[config.mk]
export PLATFORM = asap7
export DESIGN_NAME = count_game_ctrl
export DESIGN_NICKNAME = d
export VERILOG_FILES = /design/src/rtl/count_game_ctrl.sv
export SDC_FILE = /design/constraint.sdc
export NUM_CORES = 1
export LEC_CHECK = 0
export BUFFER_PORTS_ARGS = -buffer_cell BUFx2_ASAP7_75t_R
export CAP_MARGIN = 20
export CORE_MARGIN = 1.2
export CORE_UTILIZATION = 45
export CORNER = BC
export DETAILED_ROUTE_END_ITERATION = 10
export PLACE_DENSITY = 0.72
export REMOVE_ABC_BUFFERS = 1
export SETUP_SLACK_MARGIN = 15.0
export SLEW_MARGIN = 10
export SYNTH_ARGS = -nofsm -noshare
export SYNTH_HDL_FRONTEND = slang
export SYNTH_SLANG_ARGS = --single-unit
[constraint.sdc]
# times in ps, capacitances in fF
create_clock -name clk -period 350 [get_ports clk]
set_input_delay 35 -clock clk [delete_from_list [all_inputs] [get_ports clk]]
set_output_delay 35 -clock clk [all_outputs]
set_load 2 [all_outputs]
[src/rtl/count_game_ctrl.sv]
// Count-game sequencer: debounced start/hit keys drive a 6,5..1,0 countdown, reaction timing and grading; all outputs registered, one-cycle FSM latency after a key pulse.
// No backpressure: keys are sampled every cycle. Optional best-score register is built only when BEST_SCORE_EN is defined.
module count_game_ctrl #(
  parameter int TICK_CYCLES     = 1000,
  parameter int DEBOUNCE_CYCLES = 20,
  parameter int GO_TIMEOUT      = 2000,
  parameter int HOLD_CYCLES     = 3000,
  parameter int TH_FAST         = 250,
  parameter int TH_MID          = 500
) (
  input  logic        clk,
  input  logic        rst_n,
  input  logic        key_start,
  input  logic        key_hit,
  output logic [2:0]  num,
  output logic [11:0] react_ms,
  output logic        react_valid,
  output logic        foul,
  output logic [11:0] best_ms
);

  localparam int MAXC = (TICK_CYCLES > HOLD_CYCLES)
                      ? ((TICK_CYCLES > GO_TIMEOUT) ? TICK_CYCLES : GO_TIMEOUT)
                      : ((HOLD_CYCLES > GO_TIMEOUT) ? HOLD_CYCLES : GO_TIMEOUT);
  localparam int TW = ($clog2(MAXC) > 12) ? $clog2(MAXC) : 12;
  localparam int DW = (DEBOUNCE_CYCLES > 1) ? $clog2(DEBOUNCE_CYCLES) : 1;

  localparam logic [DW-1:0] DB_LAST   = DW'(DEBOUNCE_CYCLES - 1);
  localparam logic [TW-1:0] TICK_LAST = TW'(TICK_CYCLES - 1);
  localparam logic [TW-1:0] GO_LAST   = TW'(GO_TIMEOUT - 1);
  localparam logic [TW-1:0] HOLD_LAST = TW'(HOLD_CYCLES - 1);
  localparam logic [11:0]   TH_FAST_L = 12'(TH_FAST);
  localparam logic [11:0]   TH_MID_L  = 12'(TH_MID);

  typedef enum logic [2:0] {S_IDLE, S_COUNT, S_GO, S_RESULT, S_FOUL} state_t;

  // Bit 0 = start key, bit 1 = hit key.
  logic [1:0]    key_raw;
  logic [1:0]    sync1_q, sync2_q, lvl_q, pulse_q;
  logic [DW-1:0] db_cnt_q [2];
  logic          start_p, hit_p;

  assign key_raw = {key_hit, key_start};
  assign start_p = pulse_q[0];
  assign hit_p   = pulse_q[1];

  always_ff @(posedge clk or negedge rst_n) begin
    if (!rst_n) begin
      sync1_q <= '0;
      sync2_q <= '0;
      lvl_q   <= '0;
      pulse_q <= '0;
      for (int k = 0; k < 2; k++) db_cnt_q[k] <= '0;
    end else begin
      sync1_q <= key_raw;
      sync2_q <= sync1_q;
      pulse_q <= '0;
      for (int k = 0; k < 2; k++) begin
        if (sync2_q[k] == lvl_q[k]) begin
          db_cnt_q[k] <= '0;
        end else if (db_cnt_q[k] == DB_LAST) begin
          db_cnt_q[k] <= '0;
          lvl_q[k]    <= sync2_q[k];
          pulse_q[k]  <= sync2_q[k];
        end else begin
          db_cnt_q[k] <= db_cnt_q[k] + 1'b1;
        end
      end
    end
  end

  function automatic logic [2:0] grade(input logic [11:0] ms);
    if (ms < TH_FAST_L)     return 3'd1;
    else if (ms < TH_MID_L) return 3'd2;
    else                    return 3'd3;
  endfunction

  state_t        state_q;
  logic [2:0]    num_q;
  logic [TW-1:0] timer_q;
  logic [11:0]   react_q;
  logic          valid_q;
  logic          foul_q;

  // One shared timer: countdown tick, reaction count and display hold.
  always_ff @(posedge clk or negedge rst_n) begin
    if (!rst_n) begin
      state_q <= S_IDLE;
      num_q   <= 3'd6;
      timer_q <= '0;
      react_q <= '0;
      valid_q <= 1'b0;
      foul_q  <= 1'b0;
    end else begin
      valid_q <= 1'b0;
      case (state_q)
        S_IDLE: begin
          if (start_p) begin
            state_q <= S_COUNT;
            num_q   <= 3'd5;
            timer_q <= '0;
          end
        end
        S_COUNT: begin
          if (hit_p) begin
            state_q <= S_FOUL;
            num_q   <= 3'd6;
            foul_q  <= 1'b1;
            timer_q <= '0;
          end else if (timer_q == TICK_LAST) begin
            timer_q <= '0;
            if (num_q > 3'd1) begin
              num_q <= num_q - 3'd1;
            end else begin
              state_q <= S_GO;
              num_q   <= 3'd0;
            end
          end else begin
            timer_q <= timer_q + 1'b1;
          end
        end
        S_GO: begin
          // A hit on the timeout cycle still captures the real count.
          if (hit_p || timer_q == GO_LAST) begin
            state_q <= S_RESULT;
            valid_q <= 1'b1;
            react_q <= hit_p ? timer_q[11:0] : 12'hFFF;
            num_q   <= hit_p ? grade(timer_q[11:0]) : 3'd4;
            timer_q <= '0;
          end else begin
            timer_q <= timer_q + 1'b1;
          end
        end
        S_RESULT: begin
          if (start_p) begin
            state_q <= S_COUNT;
            num_q   <= 3'd5;
            timer_q <= '0;
          end else if (timer_q == HOLD_LAST) begin
            state_q <= S_IDLE;
            num_q   <= 3'd6;
            timer_q <= '0;
          end else begin
            timer_q <= timer_q + 1'b1;
          end
        end
        S_FOUL: begin
          if (timer_q == HOLD_LAST) begin
            state_q <= S_IDLE;
            foul_q  <= 1'b0;
            timer_q <= '0;
          end else begin
            timer_q <= timer_q + 1'b1;
          end
        end
        default: begin
          state_q <= S_IDLE;
          num_q   <= 3'd6;
          foul_q  <= 1'b0;
          timer_q <= '0;
        end
      endcase
    end
  end

  assign num         = num_q;
  assign react_ms    = react_q;
  assign react_valid = valid_q;
  assign foul        = foul_q;

`ifdef BEST_SCORE_EN
  logic [11:0] best_q;

  always_ff @(posedge clk or negedge rst_n) begin
    if (!rst_n) begin
      best_q <= 12'hFFF;
    end else if (state_q == S_GO && hit_p && timer_q[11:0] < best_q) begin
      best_q <= timer_q[11:0];
    end
  end

  assign best_ms = best_q;
`else
  assign best_ms = 12'hFFF;
`endif

endmodule

==> flow_summary.toml, run 1 <==
[route]
drt-vias-per-instance = 6.29
antenna_left = 0
num_vias = 2548
wl_microns = 618
dr.first_iter.drc_count = 77
drc = 0
first_pass_iters = 2
wl_per_cell_microns = 1.53

[global_routing]
grt_max_degree = 51
gr-usage-all-layers_pct = 5.60
grt_pass1_wl_microns = 1050
gr-total-overflow = 0
grt_pass1_vias = 2323

[clock_network]
insertion_delay_ps = 43
tritoncts = "done"
clock-sinks = 50
cts_root_buf = "BUFx2"
cts.clk_slew.worst_paths_ps = 34
clk_path_buf_depth = 2
htreeDepth = 2
cts_buffers = 5
ctsResizeCount = 0

[pwr]
swShare_pct = 43.1
power_frac_seq_pct = 37.6
clkPwrFrac_pct = 19.0
power_density_mw_per_mm2 = 13600
intPower_uw = 343
p_sw_uw = 259
power_frac_comb_pct = 43.4
leakage_uw = 0.0193
ir_drop_mv = 3.24

[floorplan]
fp.coreArea_sq_um = 85.8
die_area_sq_um = 139
pin_count = 33
rows = 34
initial_core_util_pct = 46.2
die_x_microns = 11.8
fp.dieH_microns = 11.8

[cells_and_area]
layout_commonest_cell = "TIEHIx1"
drive_above_1_share_pct = 22.6
fin_nets = 340
syn_to_final_growth_pct = 12.0
num_antenna_cells = 0
final_cell_mix = "TIEHIx1, DFFASRHQNx1, INVx1, BUFx2"
fin_util_pct = 51.8

[critical_path]
cp_max_fo = 8
worst-setup-path-type = "register to register"
start_kind = "register"
worstPathArrival_ps = 303
timing.rr.start = "timer_q[0]"
cp-end-kind = "register"
cp.required_ps = 390
crit_start = "timer_q[0]"

[synth]
synthXorXnorAreaFrac_pct = 2.43
netlist_instances = 273
synth-adder-area-share_pct = 0
synth-compound-area-share_pct = 20.4
synth_comb_area_leader = "compound AO/OA/AOI/OAI gates"
synth_area_sq_um = 39.6
yosysWarnings = 1
synthSimpleGateAreaFrac_pct = 18.7
yosysSeqAreaShare_pct = 47.8
avgSynthCellArea_sq_um = 0.145
ys_types = 32
synth_seq_cells = 50

[run]
cap_violations = 0

[timing]
clock_skew_ps = 4.57
hold_violations = 0
max_slew_margin_pct = 45.4
fin_crit_sh_pct = 75.1
finalSetupViolations = 0
worstMarginPinSlew_ps = 175
holdWs_ps = 11.1
rsz0062_at_grt = "false"
slew_violations = 0
fmax_mhz = 3810
period_needed_ps = 263
setup_tns_ps = 0

[run_status]
run_status = "finished, final reports clean"

[placement]
io_buffers = 20
hpwl_microns = 462
finalWeightedCongestion = 0.615

[hold_path]
hp-start = "key_hit"
min_path_type = "primary input to register"
routing by layer:
metal	vias to the layer above	GRT usage, %	wire [microns]	share of wire (%)
M5	0	1.29	14	2.3
M2	1433	13.2	245	40
M6	0	0	0	0
M1	981	-	-	-
M4	16	1.85	52	8.4
M7	-	0	0	0
M3	118	11.1	306	50
metrics by stage:
| stage | area, sq um | cells | setup slack [ps] | total power, uW |
|---|---|---|---|---|
| after floorplan | 39.9 | 305 | 107 | 451 |
| after global placement | 43.3 | 393 | 95.7 | 486 |
| after detailed placement | 43.3 | 393 | 92.0 | 491 |
| after CTS | 44.4 | 405 | 86.4 | 604 |
| after global routing | 44.4 | 405 | 79.4 | 626 |
| final | 44.4 | 405 | 87.2 | 602 |
power groups by stage:
stage	sequential (uW)	clock [uW]	combinational (uW)
after global placement	230	0	256
after global routing	229	123	274
after floorplan	225	0	227
after CTS	226	117	261
final	226	114	261
after detailed placement	231	0	259
kinds of logic (layout without fill, tap and decap cells):
family                    after synthesis  after routing
buffers and inverters                  69             72
and+or+nand+nor                        79             79
DFF                                    50             50
xor gates and xnor gates                6              6
AOI/OAI and AO/OA                      68             68
other                                   1             62
synth_stat cells, drive strengths merged:
library cell | instances | area share, %
NAND2 | 11 | 2.4
AND3 | 6 | 1.4
DFFASRHQN | 50 | 48
AOI22 | 13 | 4.8
XNOR2 | 2 | 0.81
AND4 | 6 | 1.5
NOR3 | 1 | 0.40
AO221 | 1 | 0.37
AOI211 | 2 | 0.88
XOR2 | 4 | 1.6
AO33 | 1 | 0.37
AO32 | 5 | 1.5
OR2 | 4 | 0.88
BUF | 29 | 6.1
NOR2 | 8 | 1.8
AOI21 | 5 | 1.5
AO211 | 1 | 0.59
TIEHI | 1 | 0.11
AO21 | 13 | 2.9
INV | 40 | 4.4
OR4 | 9 | 2.4
OAI21 | 10 | 2.9
OR3 | 15 | 3.3
OAI22 | 3 | 1.1
OA21 | 14 | 3.6
AND2 | 14 | 3.1
OR5 | 5 | 1.5
flip-flops by register name, summed over array words and instances (netlist names):
name	flops
react_ms	12
sync1_q	2
react_valid	1
db_cnt_q	10
state_q	3
pulse_q	2
lvl_q	2
foul	1
sync2_q	2
timer_q	12
num	3
critical path, stage by stage (launching register included):
cell and delay [ps]:
DFFASRHQNx1 69, OR3x1 36, OR3x1 25, OR4x2 39
AOI211x1 49, NOR3x1 22, AO21x1 19
repair_timing:
action / 4_1_cts / 5_1_grt
setup buffers: 0 / 0
hold buffers: 4 / 0
hold endpoints to repair: 2 / 0
path summary, 6_finish.rpt:
check / cells past startpoint / endpoint / slack [ps]
worst max-delay path: 6 / timer_q[5] / 87
worst min-delay path: 3 / sync1_q[1] / 11
worst max register to register: 6 / timer_q[5] / 87
worst min register to register: 1 / sync2_q[0] / 27
max in group asynchronous: 1 / num[2] / 259
min in group asynchronous: 1 / db_cnt_q[5] / 16
final cells by class:
class / instances / area [sq um]
clock inverters: 2 / 0.175
well taps: 68 / 1.98
flip-flops and latches: 50 / 19.0
clock buffers: 6 / 0.598
tie cells: 62 / 2.71
inverters: 40 / 1.75
fillers: 430 / 41.4
repair buffers: 24 / 1.75
multi-input cells: 153 / 16.5
Power figures use the tool's default switching activity.
==> run 2, diff against run 1 <==
==> constraint.sdc (replaced) <==
# times in ps, capacitances in fF
create_clock -name clk -period 250 [get_ports clk]
set_input_delay 25 -clock clk [delete_from_list [all_inputs] [get_ports clk]]
set_output_delay 25 -clock clk [all_outputs]
set_load 2 [all_outputs]
==> flow_summary.toml, run 2 (synthesis results as in run 1) <==
[critical_path]
timing.rr.start = "timer_q[0]"
worst-setup-path-type = "register to register"
cp-end-kind = "register"
r2r_slack_ps = 23
reg2reg_depth = 6
worstPathArrival_ps = 255
cp_max_fo = 6
cp.required_ps = 278
start_kind = "register"
r2r_end = "num[2]"

[floorplan]
initial_core_util_pct = 46.2
die_area_sq_um = 139
die_x_microns = 11.8
rows = 34
pin_count = 33
fp.dieH_microns = 11.8
fp.coreArea_sq_um = 85.8

[global_routing]
gr-total-overflow = 0
grt_max_degree = 35
grt_pass1_vias = 2489
gr-usage-all-layers_pct = 5.99
grt_pass1_wl_microns = 1110

[hold_path]
min_path_type = "primary input to asynchronous set/reset pin"

[cells_and_area]
final_cell_mix = "TIEHIx1, DFFASRHQNx1, INVx1, BUFx2, BUFx3"
syn_to_final_growth_pct = 17.4
layout_commonest_cell = "TIEHIx1"
fin_util_pct = 54.3
num_antenna_cells = 0
drive_above_1_share_pct = 28.3
fin_nets = 367

[pwr]
leakage_uw = 0.0218
ir_drop_mv = 4.89
power_density_mw_per_mm2 = 19000
total_power_uw = 885

[route]
antenna_left = 0
wl_per_cell_microns = 1.51
wl_m3_microns = 328
dr.first_iter.drc_count = 46
drt-vias-per-instance = 6.25
wl_m4_microns = 66
first_pass_iters = 4
drt-m2-wl_microns = 243
wl_microns = 651
num_vias = 2701
drc = 0

[placement]
io_buffers = 20
hpwl_microns = 494
finalWeightedCongestion = 0.598

[timing]
clock_skew_ps = 4.99
rsz0062_at_grt = "false"
fin_crit_sh_pct = 90.9
worstMarginPinSlew_ps = 110
slew_violations = 0
finalSetupViolations = 0
setup_tns_ps = 0
hold_violations = 0
fmax_mhz = 4400
period_needed_ps = 227
max_slew_margin_pct = 65.7

[clock_network]
htreeDepth = 2
tritoncts = "done"
insertion_delay_ps = 43
cts_buffers = 5
ctsResizeCount = 0
clk_path_buf_depth = 2
cts_root_buf = "BUFx2"
clock-sinks = 50
cts.clk_slew.worst_paths_ps = 35

[run]
cap_violations = 0

[run_status]
run_status = "finished, final reports clean"
run 2: changes by cell type in the layout (fill, tap and decap cells not counted):
cell / delta
BUFx12: -1
BUFx2: +4
BUFx3: +24
INVx4: +1
INVx5: -1
run 2: final cells by class:
type / count / area (sq um)
clock buffer: 6 / 0.437
tap: 68 / 1.98
tie: 62 / 2.71
sequential: 50 / 19.0
inverter: 40 / 1.75
multi-input combinational: 153 / 16.5
fill: 457 / 39.2
timing repair buffer: 51 / 4.07
clock inverter: 2 / 0.160
run 2: worst max path at each step:
stage / startpoint / to / slack (ps) / depth (start not counted)
2_1_floorplan: timer_q[0] / timer_q[5] / 7 / 6
3_3_place_gp: timer_q[0] / timer_q[10] / 28 / 6
3_5_place_dp: timer_q[2] / timer_q[10] / 26 / 6
4_1_cts: timer_q[1] / timer_q[10] / 21 / 6
5_1_grt: timer_q[1] / num[0] / 17 / 6
6_report: timer_q[0] / num[2] / 23 / 6
run 2: power by group:
group	internal (uW)	leakage, uW	switching (uW)	total (uW)
logic	222	0.0161	238	460
registers	249	0.00527	39.8	289
clock network	37.6	0.000375	98.4	136
run 2: timing repair:
item | CTS | global route
setup buffers | 0 | 4
hold buffers | 5 | 2
endpoints found under the hold margin | 13 | 2
setup endpoints to repair | 0 | 2
run 2: stage by stage:
stage,setup slack [ps],hold slack (ps),instances,instance area (sq um)
after floorplan,6.73,-0.792,305,39.9
after global placement,28.1,26.1,413,45.1
after detailed placement,25.7,26.2,413,45.1
after CTS,20.5,0.201,426,46.0
after global routing,17.3,10.2,432,46.5
final,22.8,8.04,432,46.5
run 2: routing by layer:
layer / GRT usage (%) / part of all wire [%]
M7: 0 / 0
M5: 1.49 / 2.0
M4: 1.82 / 10
M2: 13.4 / 37
M6: 0 / 0
M3: 12.5 / 50
run 2: critical path: stages (launching register included):
cell,delay (ps)
DFFASRHQNx1,54
OR3x1,32
OR3x1,26
OR4x2,39
AO21x1,26
OR3x1,25
AOI22x1,11
==> run 3, diff against run 2 <==
--- a/config.mk
+++ b/config.mk
@@ -5,13 +5,15 @@
 export SDC_FILE = /design/constraint.sdc
 export NUM_CORES = 1
 export LEC_CHECK = 0
+export ABC_AREA = 1
 export BUFFER_PORTS_ARGS = -buffer_cell BUFx2_ASAP7_75t_R
 export CAP_MARGIN = 20
 export CORE_MARGIN = 1.2
 export CORE_UTILIZATION = 45
 export CORNER = BC
 export DETAILED_ROUTE_END_ITERATION = 10
-export PLACE_DENSITY = 0.72
+export MAX_ROUTING_LAYER = M5
+export PLACE_DENSITY = 0.71
 export REMOVE_ABC_BUFFERS = 1
 export SETUP_SLACK_MARGIN = 15.0
 export SLEW_MARGIN = 10
==> constraint.sdc (replaced) <==
# times in ps, capacitances in fF
create_clock -name clk -period 250 [get_ports clk]
set_input_delay 37.5 -clock clk [delete_from_list [all_inputs] [get_ports clk]]
set_output_delay 37.5 -clock clk [all_outputs]
set_load 2 [all_outputs]
==> flow_summary.toml, run 3 <==
[synth]
synth_top_area_cell = "DFFASRHQNx1"
synthArstFlopShare_pct = 100
yosysSeqAreaShare_pct = 44.5
ys_types = 26
netlist.area_leader.share_pct = 44.5
synth_area_sq_um = 42.6
yosysMostFrequentCell = "INVx1"
synth_seq_cells = 50
yosysWarnings = 1
ys.flop_type = "DFFASRHQNx1"
netlist_instances = 311
synth_common_cells = "INVx1, DFFASRHQNx1, NAND2x1"
avgSynthCellArea_sq_um = 0.137
ys_top_cells_by_area = "DFFASRHQNx1, NAND2x1, OAI21x1"

[critical_path]
crit_slowest_cell = "DFFASRHQNx1"
cp_num_buf_inv = 2
cp_max_fo = 12
crit_top_cell = "NAND2x1"
cp_cell_sequence = "INVx1 -> NOR2x1 -> NAND3x1 -> INVx1 -> NAND2x1 -> NAND2x1 -> NAND2x1 -> NOR2x2 -> OAI21x1"
cp-end-kind = "register"
r2r_slack_ps = 27
timing.rr.start = "timer_q[6]"
cp_top_family = "simple AND/OR/NAND/NOR gates"
worstPathArrival_ps = 252
reg2reg_depth = 9
cp_slowest_stage_delay_ps = 59
cp.required_ps = 279
start_kind = "register"
worst-setup-path-type = "register to register"
r2r_end = "timer_q[8]"

[run_status]
run_status = "finished, final reports clean"

[timing]
fmax_mhz = 4490
worstMarginPinSlew_ps = 79.9
max_slew_margin_pct = 75.0
slew_violations = 0
hold_violations = 0
setup_tns_ps = 0
clock_skew_ps = 5.86
fin_crit_sh_pct = 89.1
period_needed_ps = 223
finalSetupViolations = 0
rsz0062_at_grt = "false"

[placement]
io_buffers = 20
finalWeightedCongestion = 0.636
dpl-instance-area_sq_um = 47.7
hpwl_microns = 545

[route]
wl_m3_microns = 346
wl_microns = 685
dr.first_iter.drc_count = 97
drc = 0
first_pass_iters = 3
antenna_left = 0
drt-m2-wl_microns = 280
num_vias = 2656
drt-vias-per-instance = 5.76
wl_m4_microns = 41
wl_per_cell_microns = 1.49

[clock_network]
htreeDepth = 2
tritoncts = "done"
ctsResizeCount = 0
cts_root_buf = "BUFx2"
insertion_delay_ps = 45
clock-sinks = 50
clk_path_buf_depth = 2
cts_buffers = 5
cts.clk_slew.worst_paths_ps = 37

[floorplan]
pin_count = 33
fp.dieH_microns = 12.1
initial_core_util_pct = 46.6
die_area_sq_um = 147
die_x_microns = 12.1
fp.coreArea_sq_um = 91.3
rows = 35

[global_routing]
gr-usage-all-layers_pct = 7.72
grt_pass1_vias = 2602
gr-total-overflow = 0
grt_pass1_wl_microns = 1170
grt_max_degree = 35

[pwr]
power_density_mw_per_mm2 = 16900
ir_drop_mv = 5.07
leakage_uw = 0.0232

[cells_and_area]
final_area_sq_um = 48.7
drive_above_1_share_pct = 20.5
layout_commonest_cell = "TIEHIx1"
fin_nets = 394
final_cell_mix = "TIEHIx1, INVx1, DFFASRHQNx1, NAND2x1, BUFx2"
num_antenna_cells = 0
syn_to_final_growth_pct = 14.4

[run]
cap_violations = 0

[hold_path]
min_path_type = "primary input to asynchronous set/reset pin"
-- run 3: cell count changes after synthesis, moves of 13 or more --
cell / delta
NAND2x1: +30
INVx1: +19
NOR2x1: +18
OAI21x1: +17
AOI22x1: -13
OR3x1: -13
-- run 3: worst max-delay path by stage --
stage | cells past startpoint | to | start | slack [ps]
after floorplan | 6 | state_q[1] | state_q[0] | 33
after global placement | 9 | timer_q[2] | timer_q[6] | 36
after detailed placement | 9 | timer_q[8] | timer_q[6] | 35
after CTS | 9 | timer_q[8] | timer_q[6] | 28
after global routing | 9 | timer_q[6] | timer_q[10] | 19
final | 9 | timer_q[8] | timer_q[6] | 27
-- run 3: timing repair --
action	in CTS	in global routing
hold buffers	4	1
endpoints found under the hold margin	16	1
setup buffers	0	0
-- run 3: final cells by class --
type                    instances  area [sq um]
inverters                      63          2.81
multi-input cells             180          19.4
clock inverters                 3         0.277
repair buffers                 28          2.08
tie cells                      62          2.71
fillers                       525          42.6
clock buffers                   5         0.365
flip-flops and latches         50          19.0
well taps                      70          2.04
-- run 3: stage by stage --
stage | instances | hold WS, ps | utilization (%) | worst slack, ps | power (uW)
after floorplan | 355 | 11.7 | - | 33.2 | 626
after global placement | 448 | 31.4 | 52.2 | 36.3 | 679
after detailed placement | 448 | 31.8 | 52.2 | 35.1 | 684
after CTS | 460 | 0.832 | 53.2 | 28.4 | 827
after global routing | 461 | 4.16 | 53.3 | 18.9 | 858
final | 461 | 4.49 | 53.3 | 27.3 | 824
-- run 3: logic make-up after synthesis --
family | count (synthesis) | share of synthesized area [%]
and+or+nand+nor | 107 | 24.2
buffers and inverters | 80 | 9.69
AOI/OAI and AO/OA | 62 | 17.3
DFF | 50 | 44.5
xor gates and xnor gates | 11 | 4.14
other | 1 | 0.103
-- run 3: layer usage --
layer	part of all wire [%]	vias up	track usage, %
M7	0	-	-
M1	-	1055	-
M5	2.3	0	1.49
M4	6.0	16	1.20
M2	41	1481	13.9
M6	0	0	-
M3	51	104	12.3
-- run 3: where the power goes --
part	switching [uW]	internal, uW
clock	108	37.8
combinational	267	136
sequential	40.1	235
